This design was run with a modified .lib file in place of the original IHP SG13G2 PDK's. Gate delays, capacitances and power were changed (see the excerpt below), so these are not the results of the original IHP SG13G2. The PDK's .lef, .gds and wire RC files are unchanged.

--- src/rtl/lfsr_prng_gen.sv ---
// Pseudo-random word generator: an XNOR Fibonacci data LFSR advanced by a tick divider or step strobe,
// with a free-running control LFSR choosing one bit of each data bit-pair for a valid/ready output.
module lfsr_prng_gen #(
    parameter int                  DATA_W    = 16,
    parameter logic [DATA_W-1:0]   DATA_TAPS = 16'hD008,
    parameter logic [DATA_W/2-1:0] CTRL_TAPS = 8'hB8,
    parameter int                  DIV_W     = 24
) (
    input  logic                  clk,
    input  logic                  rst_n,
    input  logic                  ena,
    input  logic [DIV_W-1:0]      div_val,
    input  logic [1:0]            mode,
    input  logic                  step,
    input  logic                  seed_valid,
    input  logic [DATA_W-1:0]     seed,
    output logic [DATA_W/2-1:0]   out_data,
    output logic                  out_valid,
    input  logic                  out_ready,
    output logic                  overrun,
    output logic                  lockup
);
    localparam int OUT_W = DATA_W / 2;

    function automatic logic [DATA_W-1:0] data_step(input logic [DATA_W-1:0] d);
        return {d[DATA_W-2:0], ~^(d & DATA_TAPS)};
    endfunction

    function automatic logic [OUT_W-1:0] ctrl_step(input logic [OUT_W-1:0] c);
        return {c[OUT_W-2:0], ~^(c & CTRL_TAPS)};
    endfunction

    // Each control bit chooses the odd (1) or even (0) bit of its data bit-pair.
    function automatic logic [OUT_W-1:0] pick_bits(input logic [OUT_W-1:0] c,
                                                   input logic [DATA_W-1:0] d);
        logic [OUT_W-1:0] w;
        w = '0;
        for (int j = 0; j < OUT_W; j++) begin
            w[j] = c[j] ? d[2*j+1] : d[2*j];
        end
        return w;
    endfunction

    logic [DATA_W-1:0] data_q;
    logic [OUT_W-1:0]  ctrl_q;
    logic [DIV_W-1:0]  cnt_q;
    logic              tick;
    logic              adv;
    logic              lock_hit;
    logic [DATA_W-1:0] data_nx;

    assign tick     = (mode == 2'b00) && (cnt_q == div_val);
    assign adv      = ((mode == 2'b00) && tick) || ((mode == 2'b01) && step);
    // The XNOR form sticks at all-ones, so that state is forced out to zero.
    assign lock_hit = &data_q;
    assign data_nx  = lock_hit ? '0 : data_step(data_q);

    always_ff @(posedge clk or negedge rst_n) begin
        if (!rst_n) begin
            data_q    <= '0;
            ctrl_q    <= '0;
            cnt_q     <= '0;
            out_data  <= '0;
            out_valid <= 1'b0;
            overrun   <= 1'b0;
            lockup    <= 1'b0;
        end else if (!ena) begin
            data_q    <= '0;
            ctrl_q    <= '0;
            cnt_q     <= '0;
            out_data  <= '0;
            out_valid <= 1'b0;
            overrun   <= 1'b0;
            lockup    <= 1'b0;
        end else begin
            ctrl_q <= ctrl_step(ctrl_q);
            lockup <= 1'b0;
            if (seed_valid) begin
                // Seeding wins over a same-cycle advance; out_data keeps its old value.
                data_q    <= seed;
                cnt_q     <= '0;
                out_valid <= 1'b0;
                overrun   <= 1'b0;
            end else begin
                if ((mode != 2'b00) || tick) begin
                    cnt_q <= '0;
                end else begin
                    cnt_q <= cnt_q + {{(DIV_W-1){1'b0}}, 1'b1};
                end
                if (adv) begin
                    data_q    <= data_nx;
                    out_data  <= pick_bits(ctrl_q, data_nx);
                    out_valid <= 1'b1;
                    lockup    <= lock_hit;
                    if (out_valid && !out_ready) begin
                        overrun <= 1'b1;
                    end
                end else if (out_valid && out_ready) begin
                    out_valid <= 1'b0;
                end
            end
        end
    end
endmodule

--- config.mk ---
export PLATFORM = ihp-sg13g2
export DESIGN_NAME = lfsr_prng_gen
export DESIGN_NICKNAME = d
export VERILOG_FILES = /design/src/rtl/lfsr_prng_gen.sv
export SDC_FILE = /design/constraint.sdc
export NUM_CORES = 1
export LEC_CHECK = 0
export BUFFER_PORTS_ARGS = -buffer_cell sg13g2_buf_2
export CELL_PAD_IN_SITES_DETAIL_PLACEMENT = 1
export CELL_PAD_IN_SITES_GLOBAL_PLACEMENT = 1
export CORE_MARGIN = 25
export CORE_UTILIZATION = 45
export CTS_CLUSTER_SIZE = 5
export DETAILED_ROUTE_END_ITERATION = 7
export LIB_FILES = /design/modified/sg13g2_stdcell_typ_1p20V_25C.lib
export PLACE_DENSITY = 0.82
export SLEW_MARGIN = 20
export SYNTH_ARGS = -nofsm -noshare
export SYNTH_HDL_FRONTEND = slang
export SYNTH_SLANG_ARGS = --single-unit
--- constraint.sdc ---
create_clock -name clk -period 1 [get_ports clk]
set_input_delay 0.15 -clock clk [delete_from_list [all_inputs] [get_ports clk]]
set_output_delay 0.15 -clock clk [all_outputs]
set_load 0.03 [all_outputs]
--- ihp-sg13g2_excerpts/config.mk ---
# Some lines of ihp-sg13g2/config.mk
# The design's config.mk overrides what is set with ?=.
export DONT_USE_CELLS += \
sg13g2_lgcp_1 \
sg13g2_sighold \
sg13g2_slgcp_1 \
sg13g2_dfrbp_2
export CORE_MARGIN ?= 17.5
export PLACE_DENSITY ?= 0.65
export MIN_ROUTING_LAYER    ?= Metal2
export MAX_ROUTING_LAYER    ?= Metal5
--- ihp-sg13g2_excerpts/tech.lef ---
# Some lines of ihp-sg13g2/lef/sg13g2_tech.lef
LAYER Metal1
  TYPE ROUTING ;
  DIRECTION HORIZONTAL ;
  PITCH 0.42 ;
  WIDTH 0.16 ;
END Metal1
LAYER Metal2
  TYPE ROUTING ;
  DIRECTION VERTICAL ;
  PITCH 0.48 ;
  WIDTH 0.20 ;
END Metal2
LAYER Metal3
  TYPE ROUTING ;
  DIRECTION HORIZONTAL ;
  PITCH 0.42 ;
  WIDTH 0.20 ;
END Metal3
LAYER Metal4
  TYPE ROUTING ;
  DIRECTION VERTICAL ;
  PITCH 0.48 ;
  WIDTH 0.20 ;
END Metal4
LAYER Metal5
  TYPE ROUTING ;
  DIRECTION HORIZONTAL ;
  PITCH 0.42 ;
  WIDTH 0.20 ;
END Metal5
# Some lines of ihp-sg13g2/lef/sg13g2_stdcell.lef
SITE CoreSite
  CLASS CORE ;
  SIZE 0.48 BY 3.78 ;
END CoreSite
--- ihp-sg13g2_excerpts/setRC.tcl ---
# Some lines of ihp-sg13g2/setRC.tcl
# Resistance in kohm and capacitance in pF, per um of wire. Final timing uses extracted values instead.
set_layer_rc -layer Metal2 -resistance 2.53519E-03 -capacitance 1.69121E-04
set_layer_rc -layer Metal3 -resistance 1.54329E-03 -capacitance 1.82832E-04
set_layer_rc -layer Metal4 -resistance 6.31424E-04 -capacitance 1.66454E-04
set_layer_rc -layer Metal5 -resistance 6.84051E-04 -capacitance 8.57431E-05
set_wire_rc -signal -resistance 2.07259E-03 -capacitance 1.73072E-04
set_wire_rc -clock -resistance 2.48603E-03 -capacitance 1.44812E-04
--- ihp-sg13g2_excerpts/modified/cells.lib ---
/* modified .lib (not the original values) */
/* Excerpt of the modified library that the flow read. Cells: for some kinds of gate, the type with
   the most total area after synthesis of the first run. Some cells of the worst setup path after
   layout of the first run are included. Delay tables are given for some arcs of that path, cut to
   the rows and columns near its slews and loads. Where several tables fit an arc's edges, the
   slowest sets its delay; tables that set no delay on this path are left out. The other tables are
   samples, cut to their first index points. Other cells, attributes and tables are omitted. */
/* /design/modified/sg13g2_stdcell_typ_1p20V_25C.lib (modified) */
library (sg13g2_stdcell_typ_1p20V_25C) {
  delay_model : table_lookup;
  capacitive_load_unit (1,pf);
  leakage_power_unit : "1pW";
  time_unit : "1ns";
  voltage_unit : "1V";
  nom_voltage : 1.2;
  power_lut_template (POWER_7x7ds1) {
    variable_1 : input_transition_time;
    variable_2 : total_output_net_capacitance;
  }
  lu_table_template (TIMING_DELAY_7x7ds1) {
    variable_1 : input_net_transition;
    variable_2 : total_output_net_capacitance;
  }
  power_lut_template (passive_POWER_7x1ds1) {
    variable_1 : input_transition_time;
  }
  cell (sg13g2_a21oi_1) {
    area : 9.072;
    pin (Y) {
      direction : "output";
      function : "!((A1*A2)+B1)";
      timing () {
        related_pin : "A1";
        timing_sense : negative_unate;
        timing_type : combinational;
        cell_fall (TIMING_DELAY_7x7ds1) {
          index_1 ("0.0186, 0.0966");
          index_2 ("0.001, 0.0234, 0.039");
          values ( \
            "0.0225077, 0.0765379, 0.113033", \
            "0.0391206, 0.100484, 0.137308" \
          );
        }
      }
    }
    pin (A1) {
      direction : "input";
      capacitance : 0.00316462;
      rise_capacitance : 0.00313522;
      fall_capacitance : 0.00319402;
    }
    pin (A2) {
      direction : "input";
      capacitance : 0.00320196;
      rise_capacitance : 0.00325061;
      fall_capacitance : 0.00315332;
    }
    pin (B1) {
      direction : "input";
      capacitance : 0.0030222;
      rise_capacitance : 0.00309624;
      fall_capacitance : 0.00294818;
    }
  }
  cell (sg13g2_a22oi_1) {
    area : 10.8486;
    cell_leakage_power : 62.4893;
    pin (Y) {
      direction : "output";
      function : "!((A1*A2)+(B1*B2))";
    }
    pin (A1) {
      direction : "input";
      capacitance : 0.00325879;
      rise_capacitance : 0.0032346;
      fall_capacitance : 0.00328298;
    }
    pin (A2) {
      direction : "input";
      capacitance : 0.00325047;
      rise_capacitance : 0.00330441;
      fall_capacitance : 0.00319655;
    }
    pin (B1) {
      direction : "input";
      capacitance : 0.00318976;
      rise_capacitance : 0.0033338;
      fall_capacitance : 0.00304573;
    }
    pin (B2) {
      direction : "input";
      capacitance : 0.00316616;
      rise_capacitance : 0.00323273;
      fall_capacitance : 0.0030996;
    }
  }
  cell (sg13g2_and2_1) {
    area : 9.072;
    cell_leakage_power : 61.9245;
    pin (X) {
      direction : "output";
      function : "(A*B)";
      timing () {
        related_pin : "A";
        timing_sense : positive_unate;
        timing_type : combinational;
        cell_rise (TIMING_DELAY_7x7ds1) {
          index_1 ("0.0186, 0.0966, 0.174");
          index_2 ("0.001, 0.0234");
          values ( \
            "0.0417674, 0.0851017", \
            "0.0620469, 0.105994", \
            "0.0753549, 0.119823" \
          );
        }
      }
    }
    pin (A) {
      direction : "input";
      capacitance : 0.00223745;
      rise_capacitance : 0.00223905;
      fall_capacitance : 0.00223585;
    }
    pin (B) {
      direction : "input";
      capacitance : 0.00223179;
      rise_capacitance : 0.00227876;
      fall_capacitance : 0.00218481;
    }
  }
  cell (sg13g2_buf_8) {
    area : 23.5872;
    cell_leakage_power : 464.102;
    pin (X) {
      direction : "output";
      function : "A";
      timing () {
        related_pin : "A";
        timing_sense : positive_unate;
        timing_type : combinational;
        cell_rise (TIMING_DELAY_7x7ds1) {
          index_1 ("0.0186, 0.0966, 0.174");
          index_2 ("0.001, 0.1872");
          values ( \
            "0.0430202, 0.0991075", \
            "0.0721324, 0.129125", \
            "0.0910725, 0.149577" \
          );
        }
      }
    }
    pin (A) {
      direction : "input";
      capacitance : 0.00762354;
      rise_capacitance : 0.00775088;
      fall_capacitance : 0.00749622;
    }
  }
  cell (sg13g2_dfrbpq_1) {
    area : 48.9888;
    cell_leakage_power : 326.73;
    pin (Q) {
      direction : "output";
      function : "IQ";
      timing () {
        related_pin : "CLK";
        timing_sense : non_unate;
        timing_type : rising_edge;
        cell_rise (TIMING_DELAY_7x7ds1) {
          index_1 ("0.0186, 0.0966");
          index_2 ("0.0234, 0.039");
          values ( \
            "0.150658, 0.180113", \
            "0.176597, 0.206131" \
          );
        }
      }
    }
    pin (CLK) {
      direction : "input";
      capacitance : 0.00290816;
      rise_capacitance : 0.00311782;
      fall_capacitance : 0.00266357;
      internal_power () {
        rise_power (passive_POWER_7x1ds1) {
          index_1 ("0.0186, 0.0966");
          values ( \
            "0.0187796, 0.0181228" \
          );
        }
      }
    }
    pin (D) {
      direction : "input";
      capacitance : 0.0014906;
      rise_capacitance : 0.00148001;
      fall_capacitance : 0.00150121;
    }
    pin (RESET_B) {
      direction : "input";
      capacitance : 0.00534099;
      rise_capacitance : 0.00535142;
      fall_capacitance : 0.0053323;
    }
    ff (IQ,IQN) {
      clear : "RESET_B'";
      clocked_on : "CLK";
      next_state : "D";
    }
  }
  cell (sg13g2_inv_1) {
    area : 5.4432;
    cell_leakage_power : 24.5712;
    pin (Y) {
      direction : "output";
      function : "!(A)";
      timing () {
        related_pin : "A";
        timing_sense : negative_unate;
        timing_type : combinational;
        cell_rise (TIMING_DELAY_7x7ds1) {
          index_1 ("0.0186, 0.0966");
          index_2 ("0.001, 0.0234, 0.039");
          values ( \
            "0.0141896, 0.0585789, 0.0884145", \
            "0.027485, 0.0878915, 0.118916" \
          );
        }
      }
    }
    pin (A) {
      direction : "input";
      capacitance : 0.00346961;
      rise_capacitance : 0.00353223;
      fall_capacitance : 0.00340701;
    }
  }
  cell (sg13g2_mux2_1) {
    area : 18.144;
    cell_leakage_power : 123.169;
    pin (X) {
      direction : "output";
      function : "(!S*A0)+(S*A1)";
      timing () {
        related_pin : "S";
        timing_sense : negative_unate;
        timing_type : combinational;
        when : "(A0 * !A1)";
        cell_fall (TIMING_DELAY_7x7ds1) {
          index_1 ("0.0186, 0.0966");
          index_2 ("0.001, 0.0234");
          values ( \
            "0.142765, 0.210825", \
            "0.177152, 0.245137" \
          );
        }
      }
      internal_power () {
        related_pin : "S";
        rise_power (POWER_7x7ds1) {
          index_1 ("0.0186, 0.0966, 0.174");
          index_2 ("0.001, 0.0234, 0.039");
          values ( \
            "0.0111644, 0.0116326, 0.0116664", \
            "0.0110521, 0.0114965, 0.0115683", \
            "0.0110137, 0.011371, 0.0114468" \
          );
        }
      }
    }
    pin (A0) {
      direction : "input";
      capacitance : 0.00308641;
      rise_capacitance : 0.00313354;
      fall_capacitance : 0.00303927;
    }
    pin (A1) {
      direction : "input";
      capacitance : 0.00320192;
      rise_capacitance : 0.00324886;
      fall_capacitance : 0.00315498;
    }
    pin (S) {
      direction : "input";
      capacitance : 0.00560584;
      rise_capacitance : 0.00565721;
      fall_capacitance : 0.00555447;
    }
  }
  cell (sg13g2_nand2_1) {
    area : 7.2576;
    cell_leakage_power : 53.6221;
    pin (Y) {
      direction : "output";
      function : "!(A*B)";
    }
    pin (A) {
      direction : "input";
      capacitance : 0.00308795;
      rise_capacitance : 0.00313257;
      fall_capacitance : 0.00304332;
    }
    pin (B) {
      direction : "input";
      capacitance : 0.00318659;
      rise_capacitance : 0.00331275;
      fall_capacitance : 0.00306041;
    }
  }
  cell (sg13g2_nand2b_1) {
    area : 9.072;
    pin (Y) {
      direction : "output";
      function : "!(!A_N*B)";
      timing () {
        related_pin : "B";
        timing_sense : negative_unate;
        timing_type : combinational;
        cell_rise (TIMING_DELAY_7x7ds1) {
          index_1 ("0.0186, 0.0966, 0.174");
          index_2 ("0.0234, 0.039, 0.0648");
          values ( \
            "0.0588167, 0.0870421, 0.133573", \
            "0.0869882, 0.115915, 0.162607", \
            "0.109511, 0.141666, 0.19002" \
          );
        }
      }
    }
    pin (A_N) {
      direction : "input";
      capacitance : 0.00239913;
      rise_capacitance : 0.00243115;
      fall_capacitance : 0.00236712;
    }
    pin (B) {
      direction : "input";
      capacitance : 0.00323715;
      rise_capacitance : 0.00336377;
      fall_capacitance : 0.00311053;
    }
  }
  cell (sg13g2_nor2_1) {
    area : 7.2576;
    cell_leakage_power : 38.974;
    pin (Y) {
      direction : "output";
      function : "!(A+B)";
    }
    pin (A) {
      direction : "input";
      capacitance : 0.00328393;
      rise_capacitance : 0.00325315;
      fall_capacitance : 0.00331471;
    }
    pin (B) {
      direction : "input";
      capacitance : 0.00315258;
      rise_capacitance : 0.00323219;
      fall_capacitance : 0.00307297;
    }
  }
  cell (sg13g2_nor4_2) {
    area : 21.7728;
    pin (Y) {
      direction : "output";
      function : "!(A+B+C+D)";
      timing () {
        related_pin : "C";
        timing_sense : negative_unate;
        timing_type : combinational;
        cell_rise (TIMING_DELAY_7x7ds1) {
          index_1 ("0.0186, 0.0966, 0.174");
          index_2 ("0.001, 0.0468, 0.078");
          values ( \
            "0.0503193, 0.201578, 0.303021", \
            "0.0633408, 0.215946, 0.317696", \
            "0.072094, 0.229304, 0.331186" \
          );
        }
      }
    }
    pin (A) {
      direction : "input";
      capacitance : 0.00621959;
      rise_capacitance : 0.00614774;
      fall_capacitance : 0.00629143;
    }
    pin (B) {
      direction : "input";
      capacitance : 0.00617453;
      rise_capacitance : 0.00615579;
      fall_capacitance : 0.00619326;
    }
    pin (C) {
      direction : "input";
      capacitance : 0.00612582;
      rise_capacitance : 0.00615616;
      fall_capacitance : 0.00609549;
    }
    pin (D) {
      direction : "input";
      capacitance : 0.00597669;
      rise_capacitance : 0.00617617;
      fall_capacitance : 0.0057772;
    }
  }
  cell (sg13g2_o21ai_1) {
    area : 9.072;
    cell_leakage_power : 50.656;
    pin (Y) {
      direction : "output";
      function : "!((A1+A2)*B1)";
      timing () {
        related_pin : "A1";
        timing_sense : negative_unate;
        timing_type : combinational;
        cell_rise (TIMING_DELAY_7x7ds1) {
          index_1 ("0.0186, 0.0966");
          index_2 ("0.001, 0.0234, 0.039");
          values ( \
            "0.0380997, 0.127467, 0.188661", \
            "0.0543485, 0.145938, 0.207293" \
          );
        }
      }
    }
    pin (A1) {
      direction : "input";
      capacitance : 0.00354013;
      rise_capacitance : 0.00363739;
      fall_capacitance : 0.00344287;
    }
    pin (A2) {
      direction : "input";
      capacitance : 0.00350763;
      rise_capacitance : 0.00370392;
      fall_capacitance : 0.00331134;
    }
    pin (B1) {
      direction : "input";
      capacitance : 0.00337011;
      rise_capacitance : 0.0034646;
      fall_capacitance : 0.00327562;
    }
  }
  cell (sg13g2_or2_1) {
    area : 9.072;
    cell_leakage_power : 81.5754;
    pin (X) {
      direction : "output";
      function : "(A+B)";
      timing () {
        related_pin : "A";
        timing_sense : positive_unate;
        timing_type : combinational;
        cell_rise (TIMING_DELAY_7x7ds1) {
          index_1 ("0.0186, 0.0966");
          index_2 ("0.001, 0.0234");
          values ( \
            "0.0484754, 0.105213", \
            "0.0804361, 0.137624" \
          );
        }
      }
    }
    pin (A) {
      direction : "input";
      capacitance : 0.00237;
      rise_capacitance : 0.00236093;
      fall_capacitance : 0.00237906;
    }
    pin (B) {
      direction : "input";
      capacitance : 0.00220524;
      rise_capacitance : 0.002255;
      fall_capacitance : 0.00215546;
    }
  }
  cell (sg13g2_xnor2_1) {
    area : 14.5152;
    cell_leakage_power : 87.6452;
    pin (Y) {
      direction : "output";
      function : "!(A^B)";
      timing () {
        related_pin : "A";
        timing_sense : non_unate;
        timing_type : combinational;
        cell_rise (TIMING_DELAY_7x7ds1) {
          index_1 ("0.0186, 0.0966");
          index_2 ("0.001, 0.0234");
          values ( \
            "0.0549401, 0.188279", \
            "0.0827572, 0.220769" \
          );
        }
      }
      internal_power () {
        related_pin : "B";
        rise_power (POWER_7x7ds1) {
          index_1 ("0.0186, 0.0966, 0.174");
          index_2 ("0.001, 0.0234, 0.039");
          values ( \
            "0.00914786, 0.00910984, 0.0089023", \
            "0.00876009, 0.00894139, 0.00889733", \
            "0.00876651, 0.00895742, 0.00889418" \
          );
        }
      }
    }
    pin (A) {
      direction : "input";
      capacitance : 0.00601532;
      rise_capacitance : 0.00605083;
      fall_capacitance : 0.0059798;
    }
    pin (B) {
      direction : "input";
      capacitance : 0.00544449;
      rise_capacitance : 0.00546728;
      fall_capacitance : 0.0054217;
    }
  }
}
The following results are with the modified .lib, not the original.
# Word-level counts from Yosys, hierarchy flattened
# Cells that the tools add are included.
[word_totals]
ff_bits = 59
out_inout_bits = 11
wordCells = 60
[op_classes]
n_eq_ne = 7
n_reduce_logical = 15
mux = 30
add_sub_neg = 1
[ops]
columns = ["op", "count"]
rows = [
  ["$mux 24", 3],
  ["$mux 16", 4],
  ["$mux 8", 4],
  ["$add 24x1->24 const B", 1],
  ["$eq 24x24->1", 1],
  ["$mux 1", 19],
  ["$reduce_and 16->1", 1],
  ["$reduce_xnor 16->1", 1],
  ["$reduce_xnor 8->1", 1],
  ["$ne 3x1->1 const B", 2],
  ["$logic_and 1x1->1", 5],
  ["$ne 4x1->1 const B", 1],
  ["$reduce_and 2->1", 2],
  ["$eq 2x1->1 const B", 1],
  ["$logic_not 2->1", 1],
  ["$logic_or 1x1->1", 2],
  ["$ne 2x1->1 const B", 1],
  ["$ne 2x2->1 const B", 1],
  ["$reduce_bool 2->1", 1],
  ["$logic_not 1->1", 1],
]

# Depth between registers and ports, before layout
# Gate-level depths: netlist of the first run.
[depth]
word_depth = 7
depth_mapped = 9
depth_no_buf = 6

# Worst setup path after synthesis of the first run
# OpenSTA, ideal clock, no wires.
[synth_path]
kind = "register to register"
start = "reg cnt_q[0]"
end = "reg cnt_q[23]"
path_stages_with_launch = 9
synth_period_minus_slack_ns = 0.873
path_slack_ns = 0.127
t_arrival_ns = 0.794
path_cell_list = "dfrbpq_1 -> and4_2 -> and4_1 -> buf_8 -> and4_1 -> buf_8 -> nand4_1 -> xor2_1 -> nor2_1"
[synth_between]
elab_chain_cells = 6
word_cells_on_any_way = 7
cone_classes = "add/sub: 1; eq/ne: 1; mux: 3; reduce/logical: 2"
[synth_rtl]
columns = ["item", "line_no", "rtl"]
rows = [
  ["start: declaration", "46", "logic [DIV_W-1:0] cnt_q;"],
  ["start signal: assignment", "88", "cnt_q <= cnt_q + {{(DIV_W-1){1'b0}}, 1'b1};"],
  ["branches (longest 3 deep; another with $add 24x1->24)", "-", ""],
  ["$mux 24 (*)", "85", "if ((mode != 2'b00) || tick) begin"],
  ["$mux 24 (*)", "78", "if (seed_valid) begin"],
  ["$mux 24 (*)", "67", "end else if (!ena) begin"],
]
# Mark *: on every way between the ends.
# A chain may end at the register's enable or synchronous reset.

# Final worst setup path of the first run
[layout_path]
start = "reg cnt_q[21]"
end = "reg data_q[7]"
[layout_between]
elab_chain_cells = 5
[layout_rtl]
columns = ["item", "line_no", "rtl"]
rows = [
  ["$eq 24x24->1", "52", "assign tick = (mode == 2'b00) && (cnt_q == div_val);"],
  ["$logic_and 1x1->1", "52", ""],
  ["$logic_and 1x1->1", "53", "assign adv = ((mode == 2'b00) && tick) || ((mode == 2'b01) && step);"],
  ["$logic_or 1x1->1", "53", ""],
  ["$ne 3x1->1 (no line)", "-", ""],
  ["end signal: assignment", "91", "data_q <= data_nx;"],
  ["end: declaration", "44", "logic [DATA_W-1:0] data_q;"],
]
# Every way passes these cells.

# Use of the excerpt's cells after synthesis of the first run
[synth_cells_by_type]
columns = ["cell", "count", "area_um2"]
rows = [
  ["dfrbpq_1", 59, 2890.3],
  ["xnor2_1", 35, 508.0],
  ["mux2_1", 23, 417.3],
  ["nor2_1", 33, 239.5],
  ["a22oi_1", 15, 162.7],
  ["nand2_1", 22, 159.7],
  ["buf_8", 5, 117.9],
  ["and2_1", 12, 108.9],
  ["inv_1", 17, 92.5],
  ["o21ai_1", 10, 90.7],
  ["a21oi_1", 3, 27.2],
  ["nand2b_1", 1, 9.1],
  ["or2_1", 1, 9.1],
  ["other types (11)", 68, 760.2],
  ["all cells", 304, 5593.2],
]

# Worst setup path after layout of the first run, arc by arc
# With extracted wires. A load is pins plus wire; the timer also models wire resistance, so a delay can differ from the table's value at that load.
[layout_launch]
kind = "register to register"
launch_clock_arrival_ns = 0.2299
[layout_arcs]
columns = ["cell", "arc", "edges", "input_wire_delay_ns", "input_transition_ns", "load_pF", "arc_delay_ns"]
rows = [
  ["dfrbpq_1", "CLK -> Q", "rise -> rise", 0.0000, 0.0212, 0.0241, 0.1527],
  ["xnor2_1", "A -> Y", "rise -> rise", 0.0002, 0.0706, 0.0117, 0.1384],
  ["nand4_1", "D -> Y", "rise -> fall", 0.0002, 0.1248, 0.0101, 0.1232],
  ["nor4_2", "C -> Y", "fall -> rise", 0.0001, 0.0953, 0.0070, 0.0830],
  ["a21oi_1", "A1 -> Y", "rise -> fall", 0.0000, 0.0678, 0.0073, 0.0495],
  ["nand2b_1", "B -> Y", "fall -> rise", 0.0001, 0.0381, 0.0309, 0.0791],
  ["buf_8", "A -> X", "rise -> rise", 0.0008, 0.0888, 0.0571, 0.0858],
  ["mux2_1", "S -> X", "rise -> fall", 0.0015, 0.0330, 0.0032, 0.1558],
]
[layout_path_end]
t_arrival_ns = 1.1002
required_time_ns = 1.1501
path_slack_ns = 0.0499

The following results are with the modified .lib, not the original.
==> summary.txt, run 1 <==
Die
  • Die Span X: ~160 um
  • IO Pins: slightly below 60
  • Initial Utilization: about 46%
  • Core Footprint: around 12000 um^2
  • Tap Count: 0
  • Total die area: ~26000 um^2
  • Row count: 29
  • Chip Height: 161 um

Synthesis
  • Count of cell types in the netlist: 24
  • Yosys Warn Count: 1
  • Flops & latches, synth: ~60
  • Synth Net Count: approximately 350
  • Syn_area_per_cell: between 15 and 20 um^2
  • Syn Inst Count: 304
  • Post-synthesis sequential area ratio: 51.7%
  • Mapped Area: between 5000 and 6000 um^2

Route
  • Via count: between 2k and 2.5k
  • WL Metal2: ~6.3 mm
  • Routed Antenna Nets: 0
  • Vias per std cell: about 6.1
  • Initial DRT Pass Iterations: 4
  • Metal4 WL: roughly 190 um
  • Final wirelength: roughly 11 mm
  • Drt drc: 0
  • Metal3 Wirelength: approximately 5.0 mm
  • DRT iter0 DRCs: 105
  • Routed length per instance: approximately 28 um

Setup path
  • CP arrival: ~1100 ps
  • Critical path class: register to register
  • FF-to-FF End: data_q[7]$_DFFE_PN0P_
  • CP peak stage delay: 160 ps
  • Max FO, Critical Path: 8
  • Slowest cell on the critical path: mux2_1
  • Depth of the worst register-to-register path: 7
  • Crit end category: register
  • Reg2Reg Setup Slack: 50 ps
  • CP endpoint: data_q[7]$_DFFE_PN0P_
  • Setup crit start: cnt_q[21]$_DFF_PN0_
  • CP required: 1150 ps
  • Worst reg2reg path startpoint: cnt_q[21]$_DFF_PN0_
  • Startpoint types: register
  • Critical-path cell list: xnor2_1 -> nand4_1 -> nor4_2 -> a21oi_1 -> nand2b_1 -> buf_8 -> mux2_1

Placed design
  • I/O Buffers: 58
  • Gpl congestion: 0.504
  • Dpl hpwl: 9.13 mm
  • Cell Area, Placed: between 6000 and 7000 um^2
  • Inst Count DP: roughly 380

STA
  • Final setup viols: 0
  • Maximum clock frequency: 1.05 GHz
  • Final period util: a little over nine tenths
  • Relative slew slack: between 90% and 100%
  • Slew Viols, Final: 0
  • Clk_skew: 3.47 ps
  • Final Hold Vio Count: 0
  • Final Hold Slack: between 40 and 50 ps
  • Final worst path period need: 950 ps
  • Setup_tns: 0 ps
  • Max-fanout violation count: 1
  • Unrepaired setup endpoints after global routing: false
  • Worst-Margin Slew: ~210 ps

Global routing
  • GRT Overall Usage: about 6.3%
  • GRT overflow: 0
  • Vias in the first global route: 2684
  • Largest net degree at the start of global routing: 17
  • Initial antenna violation count: 0
  • First-pass GRT wire length: about 18 mm

Outcome
  • Status: finished with violations
  • Violated checks: fanout limit

Layout
  • Area growth syn-to-layout: 20.4%
  • Ant. Diodes: 0
  • Fraction of layout cells with a size suffix above 1: between 20% and 30%
  • Design area: around 6700 um^2
  • Final net count: ~450
  • Fin cells: roughly 400
  • Fill cells: roughly 800

Clock network
  • Latest clock arrival within the worst-skew pair: between 200 and 250 ps
  • Clock buffer count from CTS: 17
  • CTS tree: built
  • Clock slew at reported path FFs: 20 ps
  • H-tree levels: 4
  • Clock Root Buffer: buf_4
  • Clock Sink Count: 59
  • Hold-fix buffers, CTS: 0
  • Max clock buf depth: 2

Power and ir drop
  • Leakage: between 150 and 200 nW
  • PD cells: ~1300 nW/um^2
  • Peak VDD IR: about 12 mV

Job
  • Number of max-cap violations: 0

Worst hold path
  • Hold Path Class: primary input to register
==> logic make-up (layout without fill, tap and decap cells) <==
group | after synthesis | in the layout | share of synthesized area [%]
buffers and inverters | 32 | 131 | 5.06
AOI/OAI and AO/OA | 29 | 29 | 5.25
and+or+nand+nor | 108 | 108 | 16.8
xor gates and xnor gates | 53 | 53 | 13.8
muxes | 23 | 23 | 7.46
DFF | 59 | 59 | 51.7
==> cell type report <==
class	count	area [um^2]	area share [%]
Clock buffer	22	464	6.89
Inverter	17	92.5	1.37
Multi-Input combinational cell	213	2440	36.2
Sequential cell	59	2890	42.9
Timing Repair Buffer	92	847	12.6
==> worst max-delay path, delay by kind of cell (launching register included) <==
family / cells / cell delay (ps)
muxes: 1 / 160
and+or+nand+nor: 3 / 280
xor gates and xnor gates: 1 / 140
AOI/OAI and AO/OA: 1 / 50
DFF: 1 / 150
buffers and inverters: 1 / 90
==> worst min-delay path by stage <==
stage          depth (start not counted)           startpoint                     to  slack (ps)
2_1_floorplan                          1  ctrl_q[1]$_DFF_PN0_    ctrl_q[2]$_DFF_PN0_         180
3_3_place_gp                           2  overrun$_DFFE_PN0P_    overrun$_DFFE_PN0P_         170
3_5_place_dp                           2  overrun$_DFFE_PN0P_    overrun$_DFFE_PN0P_         170
4_1_cts                                4            out_ready  out_valid$_DFFE_PN0P_          40
5_1_grt                                4            out_ready  out_valid$_DFFE_PN0P_          20
6_report                               3              seed[0]  data_q[0]$_DFFE_PN0P_          40
==> power breakdown <==
| part | switching, mW | internal [mW] | total (mW) |
|---|---|---|---|
| Sequential | 0.0501 | 5.58 | 5.63 |
| Clock | 0.666 | 1.85 | 2.52 |
| Combinational | 0.168 | 0.219 | 0.387 |
| Total | 0.884 | 7.65 | 8.53 |
==> cell usage in the layout (no fill, tap or decap), drive strengths merged, types with 15 or more instances in the layout <==
cell type and instances:
a22oi 15, buf 114, dfrbpq 59, inv 17, mux2 23, nand2 22, nand3 15, nor2 33
xnor2 35, xor2 18
==> state kept, by name, summed over array words and instances, names as in the netlist <==
register and count:
cnt_q 24, lockup 1, data_q 16, out_valid 1, out_data 8, ctrl_q 8, overrun 1
==> through the flow <==
stage	worst slack (ps)	total power, mW	util [%]
after floorplan	127	5.85	-
after global placement	37.5	6.03	51.4
after detailed placement	4.48	6.05	51.4
after CTS	30.2	8.56	55.2
after global routing	12.0	8.71	55.4
final	49.9	8.53	55.4
==> per-layer routing <==
layer	part of all wire, %	global-route usage (%)	vias to the layer above
Metal1	-	-	1268
Metal2	55	16.2	1160
Metal3	43	9.70	30
Metal4	1.6	0	0
Metal5	0	0	-
==> Yosys cell counts <==
library cell  count  share of area (%)
nand4_1          12                2.3
xnor2_1          35                9.1
a22oi_1          15                2.9
and3_1            3               0.68
nand3_1          15                2.4
a21oi_1           3               0.49
buf_1            10                1.3
nand2_1          22                2.9
nor2b_1           2               0.32
nor2_1           33                4.3
or2_1             1               0.16
o21ai_1          10                1.6
and4_1            3               0.78
buf_8             5                2.1
mux2_1           23                7.5
and4_2            1               0.29
a21o_1            1               0.23
nor4_1            2               0.39
and2_1           12                1.9
inv_1            17                1.7
xor2_1           18                4.7
nor3_1            1               0.16
dfrbpq_1         59                 52
nand2b_1          1               0.16
==> timing repair <==
item | in CTS | in global routing
resized for setup | 0 | 4
endpoints found under the setup margin | 0 | 26
hold endpoints to repair | 0 | 0
setup buffers | 0 | 0
Note: power is estimated with default switching activity, not from simulation.
==> inputs of run 2 (changes only) <==
--- a/config.mk
+++ b/config.mk
@@ -13,7 +13,7 @@
 export CTS_CLUSTER_SIZE = 5
 export DETAILED_ROUTE_END_ITERATION = 7
 export LIB_FILES = /design/modified/sg13g2_stdcell_typ_1p20V_25C.lib
-export PLACE_DENSITY = 0.82
+export PLACE_DENSITY = 0.86
 export SLEW_MARGIN = 20
 export SYNTH_ARGS = -nofsm -noshare
 export SYNTH_HDL_FRONTEND = slang
The following results are with the modified .lib, not the original.
==> run 2 against run 1 <==
The flow still finishes with violations (fanout limit); worst hold slack improved by 1.6 ps; register-to-register slack about the same; sequential share of layout area decreased by 0.13 points; worst setup slack gained 2.1 ps; global-route usage is 0.58 points higher; final cell count is 0.99% higher; largest cell class unchanged.
==> summary.txt, run 2 (same netlist as run 1, synthesis figures left out) <==
STA
  • Clk_skew: roughly 9.5 ps
  • Worst-Margin Slew: 201 ps
  • Slew Viols, Final: 0
  • Final Hold Vio Count: 0
  • Maximum clock frequency: roughly 1.1 GHz
  • Relative slew slack: 92.0%
  • Final setup viols: 0
  • Final setup margin: 52.0 ps
  • Final period util: a little over nine tenths
  • Final worst path period need: around 950 ps
  • Max-fanout violation count: 1

Route
  • Initial DRT Pass Iterations: 4
  • Via count: 2527
  • Routed length per instance: 31.9 um
  • Vias per std cell: 6.21
  • Routed Antenna Nets: 0
  • Drt drc: 0
  • Final wirelength: 13.0 mm
  • DRT iter0 DRCs: between 150 and 200

Global routing
  • Initial antenna violation count: 0
  • Global Route Metal3 Usage: ~9%
  • First-pass GRT wire length: around 20 mm
  • GRT Overall Usage: a little under 7%
  • Vias in the first global route: around 2.7k
  • Grt Metal4 use: 0.243%
  • GRT overflow: 0
  • Largest net degree at the start of global routing: 17
  • Metal2 usage in global routing: roughly a fifth
  • GR peak layer: Metal2

Layout
  • Fill cells: ~800
  • Fraction of layout cells with a size suffix above 1: 24.6%
  • Largest register FFs: 24
  • Ant. Diodes: 0
  • Commonest non-fill, non-tap cell in the layout: buf_2
  • Final net count: about 450
  • Biggest registers after layout: cnt_q (24), data_q (16)
  • Area growth syn-to-layout: 21.0%
  • Top reg by flops: cnt_q
  • Most frequent cells in the layout: 66 x buf_2, 56 x dfrbpq_1, 35 x xnor2_1, 33 x nor2_1, 26 x buf_1

Job
  • Number of max-cap violations: 0

Clock network
  • Max clock buf depth: 2
  • Clock Sink Count: between 50 and 60
  • Hold-fix buffers, CTS: 0
  • CTS tree: built
  • H-tree levels: 4
  • Clock buffer count from CTS: 17
  • Clock Root Buffer: buf_4
  • Latest clock arrival within the worst-skew pair: between 200 and 250 ps
  • Clock slew at reported path FFs: ~20 ps

Setup path
  • Max FO, Critical Path: 4
  • Critical path class: register to register
  • CP arrival: ~1100 ps
  • CP required: between 1000 and 1500 ps
  • Startpoint types: register
  • Crit end category: register

Die
  • Initial Utilization: a little under half
  • Tap Count: 0
  • Chip Height: around 160 um
  • Die Span X: approximately 160 um
  • IO Pins: 59
  • Core Footprint: roughly 12000 um^2
  • Row count: 29
  • Total die area: around 26000 um^2

Placed design
  • Dpl hpwl: approximately 9.6 mm
  • I/O Buffers: 58
  • Gpl congestion: 0.501
  • Setup WS pre-CTS: -24.8 ps

Power and ir drop
  • Leakage: between 150 and 200 nW
  • PD cells: roughly 1300 nW/um^2
  • Peak VDD IR: 14.8 mV
  • Power Total: approximately 8.6 mW

Outcome
  • Status: finished with violations
  • Violated checks: fanout limit

Worst hold path
  • Hold Path Class: primary input to register
[run 2: cell types whose count changed in the layout (fill, tap and decap cells not counted), sizes merged]
cell	delta
buf	+4
[run 2: final timing paths]
| path | start | end | slack (ps) | cells past startpoint |
|---|---|---|---|---|
| setup / recovery | cnt_q[0]$_DFF_PN0_ | data_q[0]$_DFFE_PN0P_ | 50 | 7 |
| setup reg to reg | cnt_q[0]$_DFF_PN0_ | data_q[0]$_DFFE_PN0P_ | 50 | 7 |
| hold reg to reg | overrun$_DFFE_PN0P_ | overrun$_DFFE_PN0P_ | 190 | 2 |
| hold / removal | out_ready | out_valid$_DFFE_PN0P_ | 50 | 4 |
| max in group asynchronous | rst_n | out_data[3]$_DFFE_PN0P_ | 600 | 3 |
| min in group asynchronous | rst_n | data_q[10]$_DFFE_PN0P_ | 90 | 1 |
[run 2: power breakdown]
part / switching (mW) / internal, mW
combinational: 0.172 / 0.216
clock: 0.695 / 1.85
sequential: 0.0516 / 5.58
[run 2: routing by layer]
layer	vias up	part of all wire (%)	routed length [um]
Metal5	-	0.023	3
Metal4	2	3.5	451
Metal3	65	38	4940
Metal2	1189	59	7610
Metal1	1271	-	-
[run 2: worst max-delay path: stages (launching register included)]
cell	delay [ps]
dfrbpq_1	150
xnor2_1	110
nand4_1	130
nor4_2	110
buf_1	70
a21o_1	90
mux2_1	170
a21oi_1	40
[run 2: cell type report]
class	count	area, um^2	share of cell area, %
Timing Repair Buffer	96	864	12.8
Sequential cell	59	2900	42.8
Clock buffer	22	464	6.87
Multi-Input combinational cell	213	2450	36.2
Inverter	17	92.5	1.37
[run 2: through the flow]
step / hold slack [ps] / cell area, um^2 / setup TNS [ps] / util [%] / std cells
after floorplan: 175 / 5590 / 0 / - / 304
after global placement: 170 / 6240 / 0 / 51.4 / 383
after detailed placement: 172 / 6240 / -165 / 51.4 / 383
after CTS: 44.3 / 6720 / 0 / 55.3 / 406
after global routing: 34.2 / 6770 / -46.4 / 55.7 / 407
final: 46.4 / 6770 / 0 / 55.7 / 407
[run 2: repair_timing]
item,4_1_cts,5_1_grt
resized for setup,1,7
setup buffers,1,1
endpoints found under the setup margin,14,27
pin swaps,1,9
==> inputs of run 3 (changes only) <==
==> constraint.sdc (replaced) <==
create_clock -name clk -period 0.9 [get_ports clk]
set_input_delay 0.135 -clock clk [delete_from_list [all_inputs] [get_ports clk]]
set_output_delay 0.135 -clock clk [all_outputs]
set_load 0.03 [all_outputs]
The following results are with the modified .lib, not the original.
==> run 3 against run 2 <==
The flow finishes with violations (fanout limit, setup timing); utilization increased by 2.3 points; register-to-register slack got worse by 110 ps; sequential share of layout area decreased by 1.6 points; total power increased by 12%; final area increased by 4.1%; worst hold slack improved by 2.6 ps; count of clock-buffer cells in the layout unchanged; critical endpoint unchanged.
==> summary.txt, run 3 (same netlist as run 1, synthesis figures left out) <==
Placed design
  • Inst Count DP: around 400
  • Setup WS pre-CTS: -88.3 ps
  • Gpl congestion: ~0.50
  • I/O Buffers: 58
  • Cell Area, Placed: ~6400 um^2
  • Dpl hpwl: 9.70 mm

STA
  • Slew Viols, Final: 0
  • Relative slew slack: 92.5%
  • Final Hold Vio Count: 0
  • Worst-Margin Slew: between 150 and 200 ps
  • Final setup viols: 19
  • Clk_skew: 4.49 ps
  • Final worst path period need: between 900 and 1000 ps
  • Unrepaired setup endpoints after global routing: true
  • Max-fanout violation count: 1
  • Final period util: 106%
  • Maximum clock frequency: between 1 and 1.5 GHz
  • Final setup margin: -54.9 ps
  • Setup_tns: -264 ps

Global routing
  • First-pass GRT wire length: between 15 and 20 mm
  • Vias in the first global route: 2778
  • GRT overflow: 0
  • Initial antenna violation count: 0
  • GRT Overall Usage: 6.76%
  • Largest net degree at the start of global routing: 17

Die
  • Row count: 29
  • Core Footprint: 12200 um^2
  • Initial Utilization: 46.0%
  • Chip Height: 161 um
  • Tap Count: 0
  • Die Span X: between 150 and 200 um
  • Total die area: between 20000 and 30000 um^2
  • IO Pins: 59

Power and ir drop
  • Peak VDD IR: 12.1 mV
  • PD cells: 1360 nW/um^2
  • Leakage: roughly 150 nW

Route
  • Via count: approximately 2.7k
  • Final wirelength: about 15 mm
  • Drt drc: 0
  • Routed length per instance: around 34 um
  • Routed Antenna Nets: 0
  • Vias per std cell: 6.46
  • Metal3 Wirelength: 5.49 mm
  • DRT iter0 DRCs: 179
  • WL Metal2: just over 8 mm
  • Metal4 WL: 910 um
  • Initial DRT Pass Iterations: 4

Outcome
  • Status: finished with violations
  • Violated checks: fanout limit, setup timing

Clock network
  • Max clock buf depth: 2
  • Latest clock arrival within the worst-skew pair: between 200 and 250 ps
  • Clock Sink Count: 59
  • Hold-fix buffers, CTS: 0
  • H-tree levels: 4
  • Clock slew at reported path FFs: approximately 30 ps
  • CTS tree: built
  • Clock Root Buffer: buf_4
  • Clock buffer count from CTS: 17

Setup path
  • Max FO, Critical Path: 4
  • CP required: between 1000 and 1500 ps
  • CP arrival: approximately 1100 ps
  • Critical path class: register to register
  • Crit end category: register
  • Startpoint types: register

Layout
  • Commonest non-fill, non-tap cell in the layout: buf_2
  • Area of the multi-input gates: approximately 2500 um^2
  • Most frequent cells in the layout: 68 x buf_2, 53 x dfrbpq_1, 35 x xnor2_1, 35 x buf_1, 33 x nor2_1
  • FF+latch area: just under 3000 um^2
  • Design area: a little over 7000 um^2
  • Biggest registers after layout: cnt_q (24), data_q (16)
  • Fraction of layout cells with a size suffix above 1: between 20% and 30%
  • Ant. Diodes: 0
  • Top reg by flops: cnt_q
  • Largest register FFs: 24
  • Fill cells: 795
  • Area growth syn-to-layout: 25.9%
  • Final net count: 470
  • Fin cells: 425

Worst hold path
  • Hold Path Class: primary input to asynchronous set/reset pin

Job
  • Number of max-cap violations: 0
run 3: cell types whose count changed in the layout (fill, tap and decap cells not counted), sizes merged:
cell / change
buf: +18
run 3: per-layer routing:
layer   global-route usage [%]  vias to the layer above  part of all wire, %
Metal5                       0                        -                 0.18
Metal4                   0.416                        2                  6.2
Metal3                    9.23                      100                   38
Metal2                    18.5                     1331                   56
Metal1                       -                     1313                    -
run 3: worst paths after layout:
path                                      from                      to  slack (ps)  cells past startpoint
max                        cnt_q[13]$_DFF_PN0_   data_q[0]$_DFFE_PN0P_         -50                      7
min                                      rst_n  data_q[13]$_DFFE_PN0P_          50                      1
max reg2reg                cnt_q[13]$_DFF_PN0_   data_q[0]$_DFFE_PN0P_         -50                      7
min reg2reg                overrun$_DFFE_PN0P_     overrun$_DFFE_PN0P_         190                      2
max in group asynchronous                rst_n   data_q[8]$_DFFE_PN0P_         560                      3
min in group clk                     out_ready   out_valid$_DFFE_PN0P_          50                      4
run 3: power by group:
part | switching (mW) | internal, mW | total [mW]
sequential | 0.0578 | 6.20 | 6.26
combinational | 0.213 | 0.263 | 0.476
clock | 0.798 | 2.06 | 2.86
total | 1.07 | 8.52 | 9.59
run 3: timing repair:
item                       4_1_cts  5_1_grt
setup endpoints to repair       45       51
setup buffers                    3        2
pin swaps                       10        9
gates resized for setup          7       25
run 3: critical path, stage by stage, from the launching register on:
cell and delay, ps:
dfrbpq_1 130, xnor2_1 130, nand4_1 140, nor3_2 100, buf_1 70, a21o_2 80
mux2_1 180, a21oi_1 50
run 3: area by class of cell:
cell class	instances	share of cell area, %
Clock buffer	22	6.60
Timing Repair Buffer	114	15.9
Sequential cell	59	41.2
Inverter	17	1.31
Multi-Input combinational cell	213	35.0
run 3: metrics by stage:
step           util, %  power, mW  hold WS (ps)
2_1_floorplan        -       6.50           175
3_3_place_gp      52.5       6.70           170
3_5_place_dp      52.5       6.72           171
4_1_cts           56.7       9.52          18.9
5_1_grt           57.9       9.77          21.1
6_report          57.9       9.59          49.0
